The PDK used here is IHP SG13G2 with a modified .lib file: the timing, capacitance and power values were changed, while the .lef, .gds and wire RC files are unchanged. All results below are for the modified .lib, and differ from what the original PDK gives.

==> config.mk <==
export PLATFORM = ihp-sg13g2
export DESIGN_NAME = serial_pattern_ctrl_flat
export DESIGN_NICKNAME = d
export VERILOG_FILES = /design/src/rtl/serial_pattern_ctrl_pkg.sv /design/src/rtl/serial_pattern_ctrl_if.sv /design/src/rtl/serial_pattern_ctrl_pattern_match.sv /design/src/rtl/serial_pattern_ctrl.sv /design/src/flat_wrapper.sv
export SDC_FILE = /design/constraint.sdc
export NUM_CORES = 1
export LEC_CHECK = 0
export BUFFER_PORTS_ARGS = -buffer_cell sg13g2_buf_4
export CORE_ASPECT_RATIO = 0.9
export CORE_UTILIZATION = 25
export DETAILED_ROUTE_END_ITERATION = 10
export LIB_FILES = /design/modified/sg13g2_stdcell_typ_1p20V_25C.lib
export SLEW_MARGIN = 20
export SYNTH_ARGS = -nofsm -noshare
export SYNTH_HDL_FRONTEND = slang
export SYNTH_HIERARCHICAL = 1
export SYNTH_SLANG_ARGS = --single-unit
==> constraint.sdc <==
create_clock -name clk -period 2.4 [get_ports clk]
set_input_delay 0.24 -clock clk [delete_from_list [all_inputs] [get_ports clk]]
set_output_delay 0.24 -clock clk [all_outputs]
set_load 0.02 [all_outputs]
==> src/rtl/serial_pattern_ctrl_pkg.sv <==
// Shared types and reset defaults for the serial pattern controller.
package serial_pattern_pkg;

    typedef enum logic {
        IDLE  = 1'b0,
        SHIFT = 1'b1
    } state_t;

    localparam int                LEN_W           = 4;
    localparam logic [7:0]        DEFAULT_PATTERN = 8'b110;
    localparam logic [LEN_W-1:0]  DEFAULT_LEN     = 4'd3;

endpackage

==> src/rtl/serial_pattern_ctrl_if.sv <==
// Byte-stream valid/ready link from the requester into the controller.
interface serial_pattern_ctrl_if #(
    parameter int DATA_W = 8
);
    logic              in_valid;
    logic              in_ready;
    logic [DATA_W-1:0] in_data;

    modport master (output in_valid, output in_data, input in_ready);
    modport slave  (input in_valid, input in_data, output in_ready);
endinterface

==> src/rtl/serial_pattern_ctrl_pattern_match.sv <==
// Bit history, fill tracking and length-masked compare; hit reflects the bit consumed this cycle.
module pattern_match
    import serial_pattern_pkg::*;
#(
    parameter int MAX_PAT = 8
) (
    input  logic               clk,
    input  logic               rst_n,
    input  logic               bit_in,
    input  logic               bit_en,
    input  logic               clear,
    input  logic [MAX_PAT-1:0] pattern,
    input  logic [LEN_W-1:0]   len,
    output logic               hit
);

    logic [MAX_PAT-1:0] hist;
    logic [MAX_PAT-1:0] hist_next;
    logic [MAX_PAT-1:0] mask;
    logic [LEN_W-1:0]   fill;
    logic [LEN_W-1:0]   fill_next;

    // hit is evaluated on the post-shift history so the caller can register it on the same edge
    always_comb begin
        hist_next = {hist[MAX_PAT-2:0], bit_in};
        fill_next = (fill == LEN_W'(MAX_PAT)) ? fill : fill + LEN_W'(1);
        mask      = '0;
        for (int i = 0; i < MAX_PAT; i++) begin
            mask[i] = (i < int'(len));
        end
        hit = bit_en && (len != '0) && (fill_next >= len) &&
              (((hist_next ^ pattern) & mask) == '0);
    end

    always_ff @(posedge clk or negedge rst_n) begin
        if (!rst_n) begin
            hist <= '0;
            fill <= '0;
        end else if (clear) begin
            hist <= '0;
            fill <= '0;
        end else if (bit_en) begin
            hist <= hist_next;
            fill <= fill_next;
        end
    end

endmodule

==> src/rtl/serial_pattern_ctrl.sv <==
// Byte serialiser feeding an overlapping pattern matcher, with config registers and match counter.
//   state | meaning
//   IDLE  | waiting for a byte, accepts config writes
//   SHIFT | consuming one bit per clock, MSB first
module serial_pattern_ctrl
    import serial_pattern_pkg::*;
#(
    parameter int DATA_W  = 8,
    parameter int MAX_PAT = 8,
    parameter int CNT_W   = 8
) (
    input  logic                 clk,
    input  logic                 rst_n,
    serial_pattern_ctrl_if.slave in_bus,
    input  logic                 cfg_we,
    input  logic [MAX_PAT-1:0]   cfg_pattern,
    input  logic [LEN_W-1:0]     cfg_len,
    input  logic                 count_clr,
    output logic                 busy,
    output logic                 match,
    output logic [CNT_W-1:0]     match_count,
    output logic                 cfg_err
);

    localparam int BCNT_W = $clog2(DATA_W + 1);

    state_t             state;
    logic [DATA_W-1:0]  shreg;
    logic [BCNT_W-1:0]  bit_cnt;
    logic [MAX_PAT-1:0] pattern_q;
    logic [LEN_W-1:0]   len_q;
    logic               handshake;
    logic               cfg_ok;
    logic               hit;

    assign busy             = (state == SHIFT);
    assign in_bus.in_ready  = (state == IDLE) || (bit_cnt == BCNT_W'(1));
    assign handshake        = in_bus.in_valid && in_bus.in_ready;
    assign cfg_ok           = cfg_we && !busy && !handshake;

    always_ff @(posedge clk or negedge rst_n) begin
        if (!rst_n) begin
            state   <= IDLE;
            shreg   <= '0;
            bit_cnt <= '0;
        end else begin
            case (state)
                IDLE: begin
                    if (handshake) begin
                        shreg   <= in_bus.in_data;
                        bit_cnt <= BCNT_W'(DATA_W);
                        state   <= SHIFT;
                    end
                end
                SHIFT: begin
                    // a handshake is only possible on the last bit, giving a bubble-free reload
                    if (handshake) begin
                        shreg   <= in_bus.in_data;
                        bit_cnt <= BCNT_W'(DATA_W);
                    end else begin
                        shreg   <= {shreg[DATA_W-2:0], 1'b0};
                        bit_cnt <= bit_cnt - BCNT_W'(1);
                        if (bit_cnt == BCNT_W'(1)) begin
                            state <= IDLE;
                        end
                    end
                end
                default: state <= IDLE;
            endcase
        end
    end

    always_ff @(posedge clk or negedge rst_n) begin
        if (!rst_n) begin
            pattern_q   <= MAX_PAT'(DEFAULT_PATTERN);
            len_q       <= DEFAULT_LEN;
            match       <= 1'b0;
            match_count <= '0;
            cfg_err     <= 1'b0;
        end else begin
            match   <= hit;
            cfg_err <= cfg_we && !cfg_ok;
            if (cfg_ok) begin
                pattern_q <= cfg_pattern;
                len_q     <= (cfg_len > LEN_W'(MAX_PAT)) ? LEN_W'(MAX_PAT) : cfg_len;
            end
            if (count_clr || cfg_ok) begin
                match_count <= '0;
            end else if (hit && (match_count != '1)) begin
                match_count <= match_count + CNT_W'(1);
            end
        end
    end

    pattern_match #(
        .MAX_PAT (MAX_PAT)
    ) u_match (
        .clk     (clk),
        .rst_n   (rst_n),
        .bit_in  (shreg[DATA_W-1]),
        .bit_en  (busy),
        .clear   (cfg_ok),
        .pattern (pattern_q),
        .len     (len_q),
        .hit     (hit)
    );

endmodule

==> src/flat_wrapper.sv <==
// flat-port wrapper written by rule: the top's interface ports become plain ports
module serial_pattern_ctrl_flat import serial_pattern_pkg::*;
#(
    parameter int DATA_W  = 8,
    parameter int MAX_PAT = 8,
    parameter int CNT_W   = 8
)
  (clk, rst_n, cfg_we, cfg_pattern, cfg_len, count_clr, busy, match, match_count, cfg_err, in_bus_in_valid, in_bus_in_data, in_bus_in_ready);
  serial_pattern_ctrl_if #(.DATA_W(DATA_W)) in_bus_i ();
  input  logic clk;
  input  logic rst_n;
  input  logic cfg_we;
  input  logic [MAX_PAT-1:0] cfg_pattern;
  input  logic [LEN_W-1:0] cfg_len;
  input  logic count_clr;
  output logic busy;
  output logic match;
  output logic [CNT_W-1:0] match_count;
  output logic cfg_err;
  input wire logic [$bits(in_bus_i.in_valid)-1:0] in_bus_in_valid;
  input wire logic [$bits(in_bus_i.in_data)-1:0] in_bus_in_data;
  output wire logic [$bits(in_bus_i.in_ready)-1:0] in_bus_in_ready;
  assign in_bus_i.in_valid = in_bus_in_valid;
  assign in_bus_i.in_data = in_bus_in_data;
  assign in_bus_in_ready = in_bus_i.in_ready;
  serial_pattern_ctrl #(.DATA_W(DATA_W), .MAX_PAT(MAX_PAT), .CNT_W(CNT_W)) u_core (.clk(clk), .rst_n(rst_n), .in_bus(in_bus_i), .cfg_we(cfg_we), .cfg_pattern(cfg_pattern), .cfg_len(cfg_len), .count_clr(count_clr), .busy(busy), .match(match), .match_count(match_count), .cfg_err(cfg_err));
endmodule
==> ihp-sg13g2_excerpts/config.mk <==
# From ihp-sg13g2/config.mk (excerpt)
# The design's config.mk overrides what is set with ?=.
export DONT_USE_CELLS += \
sg13g2_lgcp_1 \
sg13g2_sighold \
sg13g2_slgcp_1 \
sg13g2_dfrbp_2
export IO_PLACER_V ?= Metal2
export IO_PLACER_H ?= Metal3
export MIN_ROUTING_LAYER    ?= Metal2
export MAX_ROUTING_LAYER    ?= Metal5
==> ihp-sg13g2_excerpts/tech.lef <==
# From ihp-sg13g2/lef/sg13g2_tech.lef (excerpt)
LAYER Metal2
  TYPE ROUTING ;
  DIRECTION VERTICAL ;
  PITCH 0.48 ;
  WIDTH 0.20 ;
END Metal2
LAYER Metal3
  TYPE ROUTING ;
  DIRECTION HORIZONTAL ;
  PITCH 0.42 ;
  WIDTH 0.20 ;
END Metal3
LAYER Metal4
  TYPE ROUTING ;
  DIRECTION VERTICAL ;
  PITCH 0.48 ;
  WIDTH 0.20 ;
END Metal4
LAYER Metal5
  TYPE ROUTING ;
  DIRECTION HORIZONTAL ;
  PITCH 0.42 ;
  WIDTH 0.20 ;
END Metal5
# From ihp-sg13g2/lef/sg13g2_stdcell.lef (excerpt)
SITE CoreSite
  CLASS CORE ;
  SIZE 0.48 BY 3.78 ;
END CoreSite
==> ihp-sg13g2_excerpts/setRC.tcl <==
# From ihp-sg13g2/setRC.tcl (excerpt)
# Resistance in kohm and capacitance in pF, per um of wire. Final timing uses extracted values instead.
set_layer_rc -layer Metal2 -resistance 2.53519E-03 -capacitance 1.69121E-04
set_layer_rc -layer Metal3 -resistance 1.54329E-03 -capacitance 1.82832E-04
set_layer_rc -layer Metal4 -resistance 6.31424E-04 -capacitance 1.66454E-04
set_layer_rc -layer Metal5 -resistance 6.84051E-04 -capacitance 8.57431E-05
set_wire_rc -signal -resistance 2.07259E-03 -capacitance 1.73072E-04
set_wire_rc -clock -resistance 2.48603E-03 -capacitance 1.44812E-04
==> ihp-sg13g2_excerpts/modified/cells.lib <==
/* Modified .lib (not the original IHP SG13G2 values) */
/* Excerpt of the modified library that the flow read. It holds, for a selection of cell families,
   the type with the most total area after synthesis of run 1. Some cells of the worst setup path
   after synthesis of run 1 are included. Some of that path's arcs have their delay table, with only
   the index points near the path's slews and loads. Of an arc's conditions, only those that set its
   delay on the path are kept. The other tables are samples, cut to their first index points. Other
   cells, attributes and tables are omitted. */
/* /design/modified/sg13g2_stdcell_typ_1p20V_25C.lib (modified) */
library (sg13g2_stdcell_typ_1p20V_25C) {
  delay_model : table_lookup;
  capacitive_load_unit (1,pf);
  leakage_power_unit : "1pW";
  time_unit : "1ns";
  voltage_unit : "1V";
  nom_voltage : 1.2;
  power_lut_template (POWER_7x7ds1) {
    variable_1 : input_transition_time;
    variable_2 : total_output_net_capacitance;
  }
  lu_table_template (TIMING_DELAY_7x7ds1) {
    variable_1 : input_net_transition;
    variable_2 : total_output_net_capacitance;
  }
  power_lut_template (passive_POWER_7x1ds1) {
    variable_1 : input_transition_time;
  }
  cell (sg13g2_a21oi_1) {
    area : 9.072;
    cell_leakage_power : 60.6728;
    pin (Y) {
      direction : "output";
      function : "!((A1*A2)+B1)";
      timing () {
        related_pin : "A1";
        timing_sense : negative_unate;
        timing_type : combinational;
        cell_rise (TIMING_DELAY_7x7ds1) {
          index_1 ("0.0186, 0.0966, 0.174");
          index_2 ("0.001, 0.0234, 0.039");
          values ( \
            "0.0614524, 0.234101, 0.352044", \
            "0.0951686, 0.276622, 0.395121", \
            "0.113625, 0.312372, 0.432379" \
          );
        }
      }
      internal_power () {
        related_pin : "B1";
        rise_power (POWER_7x7ds1) {
          index_1 ("0.0186, 0.0966, 0.174");
          index_2 ("0.001, 0.0234");
          values ( \
            "0.00337331, 0.00404636", \
            "0.0032839, 0.00367202", \
            "0.00351554, 0.00355687" \
          );
        }
      }
    }
    pin (A1) {
      direction : "input";
      capacitance : 0.00247141;
    }
    pin (A2) {
      direction : "input";
      capacitance : 0.00250058;
    }
    pin (B1) {
      direction : "input";
      capacitance : 0.0023602;
    }
  }
  cell (sg13g2_and4_1) {
    area : 14.5152;
    cell_leakage_power : 115.451;
    pin (X) {
      direction : "output";
      function : "(A*B*C*D)";
      timing () {
        related_pin : "A";
        timing_sense : positive_unate;
        timing_type : combinational;
        cell_rise (TIMING_DELAY_7x7ds1) {
          index_1 ("0.0186, 0.0966, 0.174");
          index_2 ("0.001, 0.0234");
          values ( \
            "0.176364, 0.304808", \
            "0.222983, 0.35249", \
            "0.261059, 0.391987" \
          );
        }
      }
    }
    pin (A) {
      direction : "input";
      capacitance : 0.00215649;
    }
    pin (B) {
      direction : "input";
      capacitance : 0.00227117;
    }
    pin (C) {
      direction : "input";
      capacitance : 0.00226698;
    }
    pin (D) {
      direction : "input";
      capacitance : 0.00227423;
    }
  }
  cell (sg13g2_buf_2) {
    area : 9.072;
    pin (X) {
      direction : "output";
      function : "A";
      timing () {
        related_pin : "A";
        timing_sense : positive_unate;
        timing_type : combinational;
        cell_rise (TIMING_DELAY_7x7ds1) {
          index_1 ("0.0186, 0.0966, 0.174, 0.3294");
          index_2 ("0.001, 0.0468, 0.078");
          values ( \
            "0.0925127, 0.208233, 0.280446", \
            "0.154289, 0.271793, 0.343926", \
            "0.194259, 0.314208, 0.386451", \
            "0.252107, 0.379033, 0.4501" \
          );
        }
      }
    }
    pin (A) {
      direction : "input";
      capacitance : 0.00206922;
    }
  }
  cell (sg13g2_buf_8) {
    area : 23.5872;
    cell_leakage_power : 457.175;
    pin (X) {
      direction : "output";
      function : "A";
    }
    pin (A) {
      direction : "input";
      capacitance : 0.00676697;
    }
  }
  cell (sg13g2_dfrbpq_1) {
    area : 48.9888;
    cell_leakage_power : 296.099;
    pin (Q) {
      direction : "output";
      function : "IQ";
      timing () {
        related_pin : "CLK";
        timing_sense : non_unate;
        timing_type : rising_edge;
        cell_rise (TIMING_DELAY_7x7ds1) {
          index_1 ("0.0186, 0.0966, 0.174");
          index_2 ("0.001, 0.0234, 0.039");
          values ( \
            "0.189138, 0.268083, 0.320495", \
            "0.234598, 0.314239, 0.366792", \
            "0.265658, 0.345152, 0.397692" \
          );
        }
      }
    }
    pin (CLK) {
      direction : "input";
      capacitance : 0.00204956;
      internal_power () {
        rise_power (passive_POWER_7x1ds1) {
          index_1 ("0.0186, 0.0966");
          values ( \
            "0.0153551, 0.0148181" \
          );
        }
      }
    }
    pin (D) {
      direction : "input";
      capacitance : 0.00105052;
    }
    pin (RESET_B) {
      direction : "input";
      capacitance : 0.00376413;
    }
    ff (IQ,IQN) {
      clear : "RESET_B'";
      clocked_on : "CLK";
      next_state : "D";
    }
  }
  cell (sg13g2_inv_1) {
    area : 5.4432;
    cell_leakage_power : 61.7431;
    pin (Y) {
      direction : "output";
      function : "!(A)";
      timing () {
        related_pin : "A";
        timing_sense : negative_unate;
        timing_type : combinational;
        cell_rise (TIMING_DELAY_7x7ds1) {
          index_1 ("0.0186, 0.0966, 0.174");
          index_2 ("0.001, 0.0234, 0.039");
          values ( \
            "0.0366052, 0.151116, 0.228084", \
            "0.0709035, 0.226735, 0.306769", \
            "0.0880376, 0.286633, 0.376002" \
          );
        }
      }
    }
    pin (A) {
      direction : "input";
      capacitance : 0.00298215;
    }
  }
  cell (sg13g2_mux2_1) {
    area : 18.144;
    cell_leakage_power : 243.876;
    pin (X) {
      direction : "output";
      function : "(!S*A0)+(S*A1)";
      timing () {
        related_pin : "S";
        timing_sense : negative_unate;
        timing_type : combinational;
        when : "(A0 * !A1)";
        cell_fall (TIMING_DELAY_7x7ds1) {
          index_1 ("0.0186, 0.0966, 0.174");
          index_2 ("0.001, 0.0234");
          values ( \
            "0.206524, 0.304979", \
            "0.256268, 0.354616", \
            "0.287966, 0.386138" \
          );
        }
      }
    }
    pin (A0) {
      direction : "input";
      capacitance : 0.00247469;
    }
    pin (A1) {
      direction : "input";
      capacitance : 0.0025673;
    }
    pin (S) {
      direction : "input";
      capacitance : 0.00449478;
    }
  }
  cell (sg13g2_nand2_1) {
    area : 7.2576;
    pin (Y) {
      direction : "output";
      function : "!(A*B)";
      timing () {
        related_pin : "A";
        timing_sense : negative_unate;
        timing_type : combinational;
        cell_fall (TIMING_DELAY_7x7ds1) {
          index_1 ("0.0966, 0.174");
          index_2 ("0.001, 0.0234, 0.039");
          values ( \
            "0.0730451, 0.228527, 0.317644", \
            "0.0907663, 0.277653, 0.372862" \
          );
        }
      }
    }
    pin (A) {
      direction : "input";
      capacitance : 0.00274163;
    }
    pin (B) {
      direction : "input";
      capacitance : 0.00282921;
    }
  }
  cell (sg13g2_nand2b_1) {
    area : 9.072;
    cell_leakage_power : 63.0228;
    pin (Y) {
      direction : "output";
      function : "!(!A_N*B)";
    }
    pin (A_N) {
      direction : "input";
      capacitance : 0.00213007;
    }
    pin (B) {
      direction : "input";
      capacitance : 0.0028741;
    }
  }
  cell (sg13g2_nand3_1) {
    area : 9.072;
    pin (Y) {
      direction : "output";
      function : "!(A*B*C)";
      timing () {
        related_pin : "C";
        timing_sense : negative_unate;
        timing_type : combinational;
        cell_fall (TIMING_DELAY_7x7ds1) {
          index_1 ("0.0186, 0.0966, 0.174, 0.3294");
          index_2 ("0.001, 0.0234");
          values ( \
            "0.0788685, 0.265668", \
            "0.114392, 0.308793", \
            "0.137847, 0.345253", \
            "0.170084, 0.407692" \
          );
        }
      }
    }
    pin (A) {
      direction : "input";
      capacitance : 0.00273578;
    }
    pin (B) {
      direction : "input";
      capacitance : 0.00285902;
    }
    pin (C) {
      direction : "input";
      capacitance : 0.00283021;
    }
  }
  cell (sg13g2_nor2_1) {
    area : 7.2576;
    cell_leakage_power : 67.9973;
    pin (Y) {
      direction : "output";
      function : "!(A+B)";
      internal_power () {
        related_pin : "B";
        rise_power (POWER_7x7ds1) {
          index_1 ("0.0186, 0.0966");
          index_2 ("0.001, 0.0234, 0.039");
          values ( \
            "0.00199674, 0.00237021, 0.00237245", \
            "0.00192217, 0.00214379, 0.00217554" \
          );
        }
      }
    }
    pin (A) {
      direction : "input";
      capacitance : 0.00258458;
    }
    pin (B) {
      direction : "input";
      capacitance : 0.0024812;
    }
  }
  cell (sg13g2_nor3_1) {
    area : 9.072;
    pin (Y) {
      direction : "output";
      function : "!(A+B+C)";
      timing () {
        related_pin : "C";
        timing_sense : negative_unate;
        timing_type : combinational;
        cell_rise (TIMING_DELAY_7x7ds1) {
          index_1 ("0.0186, 0.0966, 0.174");
          index_2 ("0.001, 0.0234, 0.039");
          values ( \
            "0.0791568, 0.3685, 0.565224", \
            "0.115096, 0.410861, 0.608357", \
            "0.138813, 0.454532, 0.651577" \
          );
        }
      }
    }
    pin (A) {
      direction : "input";
      capacitance : 0.00255933;
    }
    pin (B) {
      direction : "input";
      capacitance : 0.00256892;
    }
    pin (C) {
      direction : "input";
      capacitance : 0.00246395;
    }
  }
  cell (sg13g2_o21ai_1) {
    area : 9.072;
    cell_leakage_power : 78.5168;
    pin (Y) {
      direction : "output";
      function : "!((A1+A2)*B1)";
      timing () {
        related_pin : "A1";
        timing_sense : negative_unate;
        timing_type : combinational;
        cell_rise (TIMING_DELAY_7x7ds1) {
          index_1 ("0.0186, 0.0966, 0.174");
          index_2 ("0.001, 0.0234");
          values ( \
            "0.090236, 0.301896", \
            "0.12872, 0.345643", \
            "0.153743, 0.383083" \
          );
        }
      }
    }
    pin (A1) {
      direction : "input";
      capacitance : 0.00266352;
    }
    pin (A2) {
      direction : "input";
      capacitance : 0.00263907;
    }
    pin (B1) {
      direction : "input";
      capacitance : 0.00253561;
    }
  }
  cell (sg13g2_or2_1) {
    area : 9.072;
    cell_leakage_power : 65.4901;
    pin (X) {
      direction : "output";
      function : "(A+B)";
      timing () {
        related_pin : "A";
        timing_sense : positive_unate;
        timing_type : combinational;
        cell_rise (TIMING_DELAY_7x7ds1) {
          index_1 ("0.0186, 0.0966");
          index_2 ("0.001, 0.0234, 0.039");
          values ( \
            "0.0783497, 0.170054, 0.230426", \
            "0.130007, 0.222439, 0.282884" \
          );
        }
      }
    }
    pin (A) {
      direction : "input";
      capacitance : 0.00261688;
    }
    pin (B) {
      direction : "input";
      capacitance : 0.00243495;
    }
  }
  cell (sg13g2_xor2_1) {
    area : 14.5152;
    cell_leakage_power : 179.272;
    pin (X) {
      direction : "output";
      function : "(A^B)";
      timing () {
        related_pin : "A";
        timing_sense : non_unate;
        timing_type : combinational;
        cell_rise (TIMING_DELAY_7x7ds1) {
          index_1 ("0.0186, 0.0966, 0.174");
          index_2 ("0.001, 0.0234");
          values ( \
            "0.062837, 0.204014", \
            "0.0934534, 0.239431", \
            "0.11219, 0.269244" \
          );
        }
      }
    }
    pin (A) {
      direction : "input";
      capacitance : 0.00419405;
    }
    pin (B) {
      direction : "input";
      capacitance : 0.003749;
    }
  }
}
(results with the modified .lib)
Word-level counts from Yosys, hierarchy flattened
Cells that the tools add are included.
Widths: inputs -> output; s select.

storage, ports and cells
  register bits after elaboration = 46
  bits in latches = 0
  RAM bits = 0
  bits in read-only memories = 0
  bits of input ports = 25
  output and inout port bits = 12
  word-level logic and storage cells = 65
  memories kept = 0

operators by class
  $add $sub $neg = 3
  multiply operators = 0
  divide/modulo/power cells = 0
  magnitude comparators = 10
  eq/ne operators = 4
  shift operators = 0
  mux-type cells = 18
  bitwise gates (word level) = 3
  reduce and logical (&&, ||, !) cells = 17

operators with widths
  operator             number
  $mux 8               4
  $mux 4               6
  $lt 3x4->1 const A   4
  $pmux 8 s2           1
  $mux 7               2
  $add 8x1->8 const B  1
  $and 8x8->8          1
  $logic_and 1x1->1    8
  $logic_not 8->1      1
  $lt 1x4->1 const A   2
  $lt 2x4->1 const A   2
  $ne 8x8->1 const B   1
  $pmux 4 s2           1
  $xor 8x8->8          1
  $add 4x1->4 const B  1
  $eq 4x1->1 const B   1
  $eq 4x4->1 const B   1
  $ge 4x4->1           1
  $gt 4x4->1 const B   1
  $reduce_bool 2->1    2
  $reduce_bool 4->1    1
  $sub 4x1->4 const B  1
  $logic_not 1->1      3
  $mux 1               3
  4 further kinds      5

Logic depth before layout (Yosys ltp)
Gate-level depths: netlist of run 1.

  word-level depth = 8
  gate-level depth with buffers = 10

Modules after synthesis
Netlist of run 1, hierarchy kept.

by module, submodules not included
  module               instances  cells an instance  area each (sq um)
  serial_pattern_ctrl  1          175                3,071.7
  pattern_match        1          96                 1,393.5

Worst setup path after synthesis of run 1
OpenSTA, ideal clock, no wires.

  path type = reg2reg
  start point = reg u_core.state, in the netlist u_core/busy
  end point = reg u_core.match_count[4]
  library setup time = 0.154 ns
  data arrival time = 1.833 ns
  slack = 0.414 ns
  stages on the path, launching flop included = 9
  path buffers = 1
  clock period less this slack = 1.986 ns
  cells stage by stage = dfrbpq_1 -> buf_2 -> nand2_1 -> nor3_1 -> nand3_1 -> nor3_2 -> nand3_1 -> nor3_1 -> mux2_1

on the way
  elaborated cells between the ends (all ways) = 14
  those cells by class = mux: 1; bitwise: 1; reduce/logical: 12

RTL lines
  what                             line                                     RTL
  start, declared                  serial_pattern_ctrl.sv:27                state_t state;
  start signal, assigned           serial_pattern_ctrl.sv:43                state <= IDLE;
  start signal, assigned           serial_pattern_ctrl.sv:52                state <= SHIFT;
  start signal, assigned           serial_pattern_ctrl.sv:64                state <= IDLE;
  $logic_and 1x1->1 (3 in series)  serial_pattern_ctrl_pattern_match.sv:31  hit = bit_en && (len != '0) && (fill_next >= len) &&
  via u_core.hit                   serial_pattern_ctrl.sv:34                logic hit;
  $logic_and 1x1->1                serial_pattern_ctrl.sv:89                end else if (hit && (match_count != '1)) begin
  $reduce_bool 2->1 (no line)      --
  end signal, assigned             serial_pattern_ctrl.sv:90                match_count <= match_count + CNT_W'(1);
  end, declared                    serial_pattern_ctrl.sv:21                output logic [CNT_W-1:0] match_count,

The timed path passes the listed nets, and every way through them passes these cells.
A chain may end at the register's enable or synchronous reset.

Final worst setup path of run 1
  start point = reg u_core.len_q[1]
  end point = reg u_core.match_count[5]

on the way
  longest elaborated chain between the ends = 6
  elaborated cells between the ends (all ways) = 17
  those cells by class = order compare: 9; bitwise: 1; reduce/logical: 7

RTL lines
  what                                                         line                                                                              RTL
  start, declared                                              serial_pattern_ctrl.sv:31                                                         logic [LEN_W-1:0] len_q;
  start signal, assigned                                       serial_pattern_ctrl.sv:85                                                         len_q <= (cfg_len > LEN_W'(MAX_PAT)) ? LEN_W'(MAX_PAT) : cfg_len;
  $lt 1x4->1, or another cell as far along                     serial_pattern_ctrl_pattern_match.sv:29                                           mask[i] = (i < int'(len));
  $and 8x8->8 / $logic_and 1x1->1 (equally long branches)      serial_pattern_ctrl_pattern_match.sv:32, serial_pattern_ctrl_pattern_match.sv:31
  $logic_not 8->1 / $logic_and 1x1->1 (equally long branches)  serial_pattern_ctrl_pattern_match.sv:32, serial_pattern_ctrl_pattern_match.sv:31
  $logic_and 1x1->1 *                                          serial_pattern_ctrl_pattern_match.sv:31
  via u_core.hit                                               serial_pattern_ctrl.sv:34
  $logic_and 1x1->1 *                                          serial_pattern_ctrl.sv:89
  $reduce_bool 2->1 (no line) *                                --

The timed path passes the listed nets; every way through them passes the cells marked *.

Use of the excerpt's cells after synthesis of run 1
cells by type
  cell              number  area of all instances (sq um)
  dfrbpq_1          46      2,253.5
  nor2_1            34      246.8
  a21oi_1           27      244.9
  mux2_1            9       163.3
  inv_1             27      147.0
  nand2b_1          16      145.2
  buf_8             6       141.5
  xor2_1            9       130.6
  o21ai_1           14      127.0
  nand2_1           17      123.4
  nor3_1            8       72.6
  nand3_1           7       63.5
  or2_1             4       36.3
  and4_1            2       29.0
  buf_2             2       18.1
  other types (16)  43      522.5
  total             271     4,465.2

Slew, load and delay along the worst setup path after synthesis of run 1
OpenSTA, ideal clock, no wires.

start of the path
  path type = reg2reg
  launch clock arrival = 0.0000 ns

arc by arc
  cell      timing arc  edge in and out  input slew (ns)  fanout  output load (pF)  cell delay (ns)
  dfrbpq_1  CLK to Q    rise to rise     0.0000           3       0.0290            0.2758
  buf_2     A to X      rise to rise     0.1518           10      0.0241            0.2430
  nand2_1   A to Y      rise to fall     0.1052           1       0.0024            0.0850
  nor3_1    C to Y      fall to rise     0.0590           1       0.0030            0.1232
  nand3_1   C to Y      rise to fall     0.1191           1       0.0049            0.1556
  nor3_2    B to Y      fall to rise     0.1058           6       0.0147            0.2215
  nand3_1   C to Y      rise to fall     0.1986           4       0.0104            0.2317
  nor3_1    B to Y      fall to rise     0.1848           1       0.0045            0.2128
  mux2_1    S to X      rise to fall     0.1637           1       0.0011            0.2840

at the end point
  data arrival time = 1.8326 ns
  data required time = 2.2462 ns
  slack = 0.4137 ns

(results with the modified .lib)
==> results.md, run 1 <==
* Final Slew Violations at 0
* CTS H-Tree Depth at 3
* Leading area contributor after synthesis: dfrbpq_1
* Row cnt at 33
* 1st-pass router iterations at 4
* Initial Utilization at 0.255
* Core area at 17500 sq um
* Post-route setup TNS at 0 ns
* RePlAce Congestion at ~0.5
* DR WL/cell at about 24 um
* Synth warn at 5
* FF+latch count, synth at between 40 and 50
* Main area contributors after synthesis: dfrbpq_1, nor2_1, a21oi_1
* Final Skew at between 0.005 and 0.006 ns
* Root Buffer Master: buf_8
* Slew margin rel. at 0.853
* Register area share after synthesis at 0.505
* All-Layer GR Usage at 0.0398
* Max Cap Viol at 0
* Tap Count at 0
* Vias in the first global route at ~2100
* Io pins at 37
* Final instance area at 5200 sq um
* DPL Wire Length at just over 6 mm
* Metal3 WL at 3.59 mm
* Lkg Pwr at about 0.49 uW
* Placed cell area at about 4900 sq um
* Power Total at approximately 3400 uW
* Power density cells at about 660 nW/um^2
* Synth Cell Area at approximately 4500 sq um
* Peak supply drop at roughly 0.0045 V
* CTS Sinks at 46
* Critical path class: reg -> reg
* Crit. End Element: register
* Metal4 routed WL at around 170 um
* Routed vias at between 2000 and 2500
* I/O Buffers at 36
* Mux cell area share after synthesis at 0.0366
* TritonCTS clock tree: built
* First-pass GRT wire length at 12.9 mm
* Pin count of the biggest net entering global routing at 9
* Worst-Margin Slew at 0.369 ns
* Post-DRT Antenna Nets at 0
* Iter 0 DRT Violations at 135
* Syn_nets at 296
* Antenna violations before repair at 0
* Die area at around 28000 sq um
* Fin. Hold Viols at 0
* Crit Path Max Fanout at 8
* Unique masters post-synth at 31
* Fill count at between 1000 and 1500
* Top Layer Used: Metal4
* Main synth FF type: dfrbpq_1
* RSZ-0062 raised after global routing: true
* Period utilization at 0.921
* Share of layout cells above drive strength 1 at 0.167
* WL final at roughly 8.0 mm
* Most frequent cells in the layout: dfrbpq_1, buf_4, nor2_1, inv_1, a21oi_1
* Commonest non-fill, non-tap cell in the layout: dfrbpq_1
* Post-synth top area share at 0.505
* Pins over their fanout limit at 0
* GRT overflow at 0
* Mapped Cells at 271
* Drt drc at 0
* Clock Path Buffers at 2
* Worst slack at placement at approximately 0.14 ns
* Post-route setup slack at 0.190 ns
* Complex-gate fraction of the synthesized area at 0.129
* CTS Buf Count at 9
* Layout area overhead at 16.4%
* Syn_area_per_cell at roughly 16 sq um
* # diodes at 0
* Reg-to-reg slack, setup at 0.19 ns
* Reg clk slew, reported paths at 0.05 ns
* XOR/XNOR Fraction of Synth Area at 0.0423
* Nets@finish at approximately 350
* Area share of and/or/nand/nor cells after synthesis at 0.210
* Final setup vio count at 0
* WL Metal2 at 4.21 mm
* Critical Path RT at roughly 2.5 ns
* Largest family of logic cells by synthesized area: simple AND/OR/NAND/NOR gates
* Quantity of hold-fixing buffers added after cts at 0
* Worst EP arrival at 2.35 ns
* Final min period at 2.21 ns
* Die H at 162 um
* Status: complete, no violations
* Via density per instance at around 6.1
* Die width at approximately 180 um
* F_max at 452 MHz
* Hold WC Path Type: in -> reg
* Startpoint types: register
* Clk Latency, worst-skew pair at 0.30 ns
-- metrics by stage --
| stage | instances | util | hold slack, ns |
|---|---|---|---|
| 6_report | 329 | 0.297 | 0.175 |
| 5_1_grt | 329 | 0.297 | 0.159 |
| 4_1_cts | 326 | 0.296 | 0.161 |
| 3_5_place_dp | 315 | 0.282 | 0.364 |
| 3_3_place_gp | 315 | 0.282 | 0.351 |
| 2_1_floorplan | 271 | - | 0.331 |
-- worst max-delay path, cell delays in order, from the launching register on --
cell	delay, ns
dfrbpq_1	0.21
inv_1	0.19
a21o_1	0.21
a221oi_1	0.17
a221oi_1	0.18
nor3_2	0.27
nand3_1	0.27
nor2_1	0.17
mux2_1	0.29
nor2_1	0.08
-- final timing paths --
kind,from,end,cells after the start
worst min register to register,u_core/pattern_q[1],u_core/pattern_q[1],2
max in group asynchronous,rst_n,u_core/u_match/hist[2],3
worst max register to register,u_core/len_q[1],u_core/match_count[5],9
min in group asynchronous,rst_n,u_core/match_count[6],1
worst max-delay path,u_core/len_q[1],u_core/match_count[5],9
worst min-delay path,cfg_pattern[1],u_core/pattern_q[1],2
-- where the power goes --
group	total, uW	internal (uW)	switching, uW
logic	776	472	304
registers	2140	1980	155
clock network	518	349	168
total	3430	2810	628
-- routing by layer --
layer,vias to the layer above,GRT usage
Metal1,1062,-
Metal2,911,0.0971
Metal3,30,0.0656
Metal4,0,0
Metal5,-,0
-- cell type report --
type | count | area [sq um] | area share
sequential | 46 | 2250 | 0.434
multi-input combinational | 186 | 1880 | 0.361
timing repair buffer | 59 | 689 | 0.133
clock buffer | 11 | 230 | 0.0443
inverter | 27 | 147 | 0.0283
-- cells by family (layout without fill, tap and decap cells) --
family / after synthesis / count (layout)
AO/OA/AOI/OAI: 56 / 56
XOR/XNOR: 13 / 13
AND/OR/NAND/NOR: 108 / 108
multiplexers: 9 / 9
buffers and inverters: 39 / 97
flip-flops: 46 / 46
-- cell usage after synthesis, types with 3 or more instances --
master    count
o21ai_1      14
nor2b_1       4
dfrbpq_1     46
nand2b_1     16
nand3_1       7
nor2_2        3
or2_1         4
buf_8         6
xor2_1        9
a21o_1        3
buf_1         3
a21oi_1      27
a221oi_1     10
nor3_1        8
nand2_1      17
and2_1        3
nor2_1       34
xnor2_1       4
inv_1        27
mux2_1        9
-- sequential cells by signal (all words and copies together) (netlist names) --
name                 count
u_core/shreg             8
u_core/busy              1
u_core/pattern_q         8
u_core/u_match/hist      7
u_core/len_q             4
u_core/match_count       8
u_core/u_match/fill      4
u_core/bit_cnt           4
u_core/match             1
u_core/cfg_err           1
-- repair_timing --
item                                    4_1_cts  5_1_grt
resized for setup                             0        1
endpoints found under the setup margin        0        4
endpoints found under the hold margin         0        0
setup buffers                                 0        3
(Power assumes the default switching activity.)
==> inputs of run 2 (changes only) <==
PLACE_DENSITY = 0.47   (was unset)
(results with the modified .lib)
==> results.md, run 2 (synthesis gave the netlist of run 1 again) <==
* Sequential share of power at 0.623
* Nets@finish at approximately 360
* Worst hold endpoint: u_core/pattern_q[2]
* CTS Sinks at 46
* RSZ-0062 raised after global routing: true
* Final setup vio count at 0
* Logic pwr share at 0.227
* TritonCTS clock tree: built
* Die H at around 160 um
* Final Skew at a little over 0.004 ns
* Status: complete, no violations
* Power density cells at roughly 660 nW/um^2
* Reg-to-reg startpoint: u_core/len_q[1]
* WL Metal2 at between 4 and 5 mm
* Pin count of the biggest net entering global routing at 9
* 1st-pass router iterations at 4
* Worst Path Buf+Inv at 2
* First-pass GRT wire length at ~13 mm
* Metal3 WL at about 3.5 mm
* Final instance area at between 5000 and 6000 sq um
* Final min period at roughly 2.2 ns
* Tap Count at 0
* Commonest non-fill, non-tap cell in the layout: dfrbpq_1
* Iter 0 DRT Violations at a little under 90
* Lkg Pwr at ~0.49 uW
* CTS Buf Count at 9
* Worst EP arrival at 2.37 ns
* I/O Buffers at 36
* Placed cell area at between 4000 and 5000 sq um
* Most frequent cells in the layout: dfrbpq_1, buf_4, nor2_1, inv_1, a21oi_1
* Core area at ~17000 sq um
* Critical path's slowest cell: nor3_2
* Antenna violations before repair at 0
* Layout Cells excl Fill at 331
* Crit. End Element: register
* Reg clk slew, reported paths at approximately 0.050 ns
* Min-Delay Path Depth at 2
* Clk Latency, worst-skew pair at 0.29 ns
* DR WL/cell at 23.5 um
* Layout area overhead at 17.4%
* Max Cap Viol at 0
* Drt drc at 0
* Via density per instance at 5.87
* Post-route setup TNS at 0 ns
* F_max at around 450 MHz
* Startpoint types: register
* Die area at 28500 sq um
* Final Slew Violations at 0
* Min-delay src: cfg_pattern[2]
* Clock Path Buffers at 2
* RePlAce Congestion at ~0.47
* Reg-to-reg slack, setup at 0.17 ns
* Largest registers: u_core/match_count x8, u_core/pattern_q x8, u_core/shreg x8
* Critical Path RT at between 2 and 3 ns
* Die width at roughly 180 um
* Worst-Margin Slew at approximately 0.28 ns
* Peak supply drop at 0.00591 V
* All-Layer GR Usage at 0.0392
* Switching part of the total at 0.181
* Fin. Hold Viols at 0
* Quantity of hold-fixing buffers added after cts at 0
* # diodes at 0
* DPL Wire Length at between 5 and 6 mm
* Metal4 routed WL at about 48 um
* P_sw at roughly 620 uW
* Crit Path Max Fanout at 8
* Cell family with most CP delay: simple AND/OR/NAND/NOR gates
* Fill count at approximately 1200
* Initial Utilization at 0.255
* Routed vias at 1943
* R2R cell count at 10
* Row cnt at 33
* Internal power at 2810 uW
* Io pins at 37
* Share of layout cells above drive strength 1 at 0.187
* CTS H-Tree Depth at 3
* Vias in the first global route at roughly 2000
* Root Buffer Master: buf_8
* Slew margin rel. at 0.889
* Hold WC Path Type: in -> reg
* Reg2reg end: u_core/match_count[3]
* Crit-path cells: inv_1, or2_1, a221oi_1, nor4_2, nor3_2, buf_1, and4_1, o21ai_1, xor2_1, nor2_1
* Clock share of power at 0.150
* WL final at just under 8 mm
* GRT overflow at 0
* Critical path class: reg -> reg
* Critical Path Max Stage Delay at between 0.2 and 0.3 ns
* Post-placement cell count at approximately 320
* Post-DRT Antenna Nets at 0
* Period utilization at 0.927
* Pins over their fanout limit at 0
## run 2: worst max-delay path by stage
| stage | depth (start not counted) | startpoint | slack (ns) | to |
|---|---|---|---|---|
| floorplan | 8 | u_core/busy | 0.41 | u_core/match_count[4] |
| global placement | 9 | u_core/len_q[1] | 0.20 | u_core/match_count[4] |
| detailed placement | 8 | u_core/u_match/fill[2] | 0.13 | u_core/match_count[4] |
| CTS | 8 | u_core/u_match/fill[2] | 0.13 | u_core/match_count[4] |
| global route | 11 | u_core/len_q[1] | -0.05 | u_core/match_count[3] |
| finish | 10 | u_core/len_q[1] | 0.17 | u_core/match_count[3] |
## run 2: power groups by stage
stage,sequential [uW],combinational [uW],clock [uW]
CTS,2140,771,528
floorplan,2110,642,0
global route,2170,868,561
global placement,2160,764,0
detailed placement,2150,771,0
finish,2140,779,515
## run 2: metal layers
layer,vias up,track usage,share of wire
Metal4,0,0,0.0062
Metal3,24,0.0665,0.45
Metal5,-,0,0
Metal1,1064,-,-
Metal2,855,0.0932,0.55
## run 2: worst register-to-register path, stage by stage, from the launching register on
cell	delay, ns
dfrbpq_1	0.21
inv_1	0.16
or2_1	0.22
a221oi_1	0.23
nor4_2	0.15
nor3_2	0.28
buf_1	0.22
and4_1	0.27
o21ai_1	0.12
xor2_1	0.13
nor2_1	0.08
## run 2: cell type report
type                       count  area [sq um]  share of cell area
multi-input combinational    186          1900               0.362
sequential                    46          2260               0.431
inverter                      27           147              0.0280
timing repair buffer          61           706               0.135
clock buffer                  11           230              0.0440
## run 2: through the flow
step                setup WS (ns)   util  total power [uW]  hold slack (ns)
CTS                         0.132  0.296              3430            0.157
global placement            0.197  0.282              2920            0.356
global route              -0.0471  0.300              3600            0.138
finish                      0.175  0.300              3430            0.172
detailed placement          0.132  0.282              2920            0.368
floorplan                   0.414      -              2760            0.331
## run 2: what timing repair did
action                                  CTS  global route
resized for setup                         0             7
setup buffers                             0             5
endpoints found under the setup margin    0             4
==> inputs of run 3 (changes only) <==
--- a/config.mk
+++ b/config.mk
@@ -8,3 +8,5 @@
 export BUFFER_PORTS_ARGS = -buffer_cell sg13g2_buf_4
+export CAP_MARGIN = 30
 export CORE_ASPECT_RATIO = 0.9
+export CORE_MARGIN = 35
 export CORE_UTILIZATION = 25
--- a/constraint.sdc
+++ b/constraint.sdc
@@ -3,2 +3,2 @@
 set_output_delay 0.24 -clock clk [all_outputs]
-set_load 0.02 [all_outputs]
+set_load 0.01 [all_outputs]
(results with the modified .lib)
==> results.md, run 3 (synthesis gave the netlist of run 1 again) <==
* Reg-to-reg startpoint: u_core/len_q[2]
* Internal power at between 2000 and 3000 uW
* Pins over their fanout limit at 0
* CTS H-Tree Depth at 3
* Final Slew Violations at 0
* Routed vias at ~1900
* I/O Buffers at 36
* WL Metal2 at between 4 and 5 mm
* Post-route setup TNS at 0 ns
* Crit. End Element: register
* Lkg Pwr at 0.467 uW
* Power density cells at between 600 and 700 nW/um^2
* Worst-Margin Slew at ~0.31 ns
* Critical path class: reg -> reg
* Vias in the first global route at around 2100
* Metal4 routed WL at 6 um
* Root Buffer Master: buf_8
* Crit Path Max Fanout at 8
* Post-placement cell count at between 300 and 400
* TritonCTS clock tree: built
* Io pins at 37
* Crit-path cells: nor2_2, a21oi_1, nor3_1, nand3_1, nor3_2, nand3_1, nor3_1, mux2_1
* Startpoint types: register
* Iter 0 DRT Violations at 50
* Clock Path Buffers at 2
* Pin count of the biggest net entering global routing at 9
* Core area at 17000 sq um
* # diodes at 0
* Reg2reg end: u_core/match_count[4]
* Critical Path Max Stage Delay at ~0.33 ns
* Post-DRT Antenna Nets at 0
* Tap Count at 0
* Largest registers: u_core/match_count x8, u_core/pattern_q x8, u_core/shreg x8
* Layout area overhead at 17.1%
* F_max at 455 MHz
* Status: complete, no violations
* DPL Wire Length at around 6.7 mm
* 1st-pass router iterations at 4
* Critical path's slowest cell: nand3_1
* All-Layer GR Usage at 0.0283
* CTS Buf Count at 9
* Hold WC Path Type: in -> reg
* Final setup vio count at 0
* Fin. Hold Viols at 0
* WL final at 8.51 mm
* Die area at 41500 sq um
* Logic pwr share at 0.226
* Antenna violations before repair at 0
* R2R cell count at 8
* Min-Delay Path Depth at 2
* Reg-to-reg slack, setup at 0.20 ns
* Clock share of power at 0.150
* Nets@finish at roughly 360
* Layout Cells excl Fill at 331
* Critical Path RT at ~2.6 ns
* Commonest non-fill, non-tap cell in the layout: dfrbpq_1
* Die width at 211 um
* Clk Latency, worst-skew pair at ~0.29 ns
* Switching part of the total at 0.177
* Max Cap Viol at 0
* Worst EP arrival at about 2.4 ns
* Initial Utilization at 0.262
* DR WL/cell at 25.7 um
* Crit path launch: u_core/len_q[2]
* CTS Sinks at 46
* Row cnt at 32
* Worst hold endpoint: u_core/pattern_q[2]
* Via density per instance at 5.82
* First-pass GRT wire length at between 10 and 15 mm
* P_sw at roughly 610 uW
* Die H at slightly below 200 um
* Metal3 WL at 3.75 mm
* Final Skew at approximately 0.0032 ns
* RePlAce Congestion at 0.483
* Reg clk slew, reported paths at roughly 0.050 ns
* Final min period at roughly 2.2 ns
* Slew margin rel. at 0.875
* GRT overflow at 0
* Share of layout cells above drive strength 1 at 0.184
* Period utilization at 0.915
* Drt drc at 0
* Peak supply drop at just over 0.004 V
* Most frequent cells in the layout: dfrbpq_1, buf_4, nor2_1, a21oi_1, inv_1
* Sequential share of power at 0.624
* Min-delay src: cfg_pattern[2]
## run 3: changes by cell type in the layout (fill, tap and decap cells not counted)
cell / delta
buf_1: +1
buf_2: -1
inv_1: -1
inv_2: +1
nor4_1: +1
nor4_2: -1
## run 3: worst max path at each step
stage,end
4_1_cts,u_core/match_count[5]
3_5_place_dp,u_core/match_count[4]
3_3_place_gp,u_core/match_count[4]
6_report,u_core/match_count[4]
5_1_grt,u_core/match_count[5]
2_1_floorplan,u_core/match_count[4]
## run 3: stage by stage
| step | power, uW | cell area (sq um) | hold slack [ns] | setup slack [ns] | util |
|---|---|---|---|---|---|
| floorplan | 2750 | 4470 | 0.331 | 0.452 | - |
| global placement | 2920 | 4940 | 0.348 | 0.193 | 0.291 |
| detailed placement | 2920 | 4940 | 0.364 | 0.180 | 0.291 |
| CTS | 3430 | 5170 | 0.144 | 0.126 | 0.304 |
| global route | 3600 | 5230 | 0.135 | -0.0337 | 0.307 |
| finish | 3430 | 5230 | 0.164 | 0.203 | 0.307 |
## run 3: power by group through the flow
| stage | Combinational (uW) | Sequential [uW] | Clock (uW) |
|---|---|---|---|
| global placement | 770 | 2150 | 0 |
| CTS | 773 | 2130 | 528 |
| finish | 775 | 2140 | 513 |
| global route | 877 | 2160 | 555 |
| detailed placement | 768 | 2150 | 0 |
| floorplan | 639 | 2110 | 0 |
## run 3: repair_timing
action | 4_1_cts | 5_1_grt
setup endpoints to repair | 0 | 4
setup buffers | 0 | 4
resized for setup | 0 | 7
hold endpoints to repair | 0 | 0
hold buffers | 0 | 0
## run 3: cell type report
type | count | area, sq um
Clock buffer | 11 | 230
Fill cell | 1150 | 11800
Inverter | 27 | 149
Multi-Input combinational cell | 186 | 1890
Sequential cell | 46 | 2260
Timing Repair Buffer | 61 | 704
## run 3: layer usage
metal | part of all wire | GRT usage
Metal2 | 0.56 | 0.0673
Metal4 | 0.00070 | 0
Metal5 | 0 | 0
Metal3 | 0.44 | 0.0478
## run 3: critical path, delay by kind of cell (launching register included)
family / cells / cell delay, ns
and+or+nand+nor: 6 / 1.34
DFF: 1 / 0.31
muxes: 1 / 0.30
AOI/OAI and AO/OA: 1 / 0.11
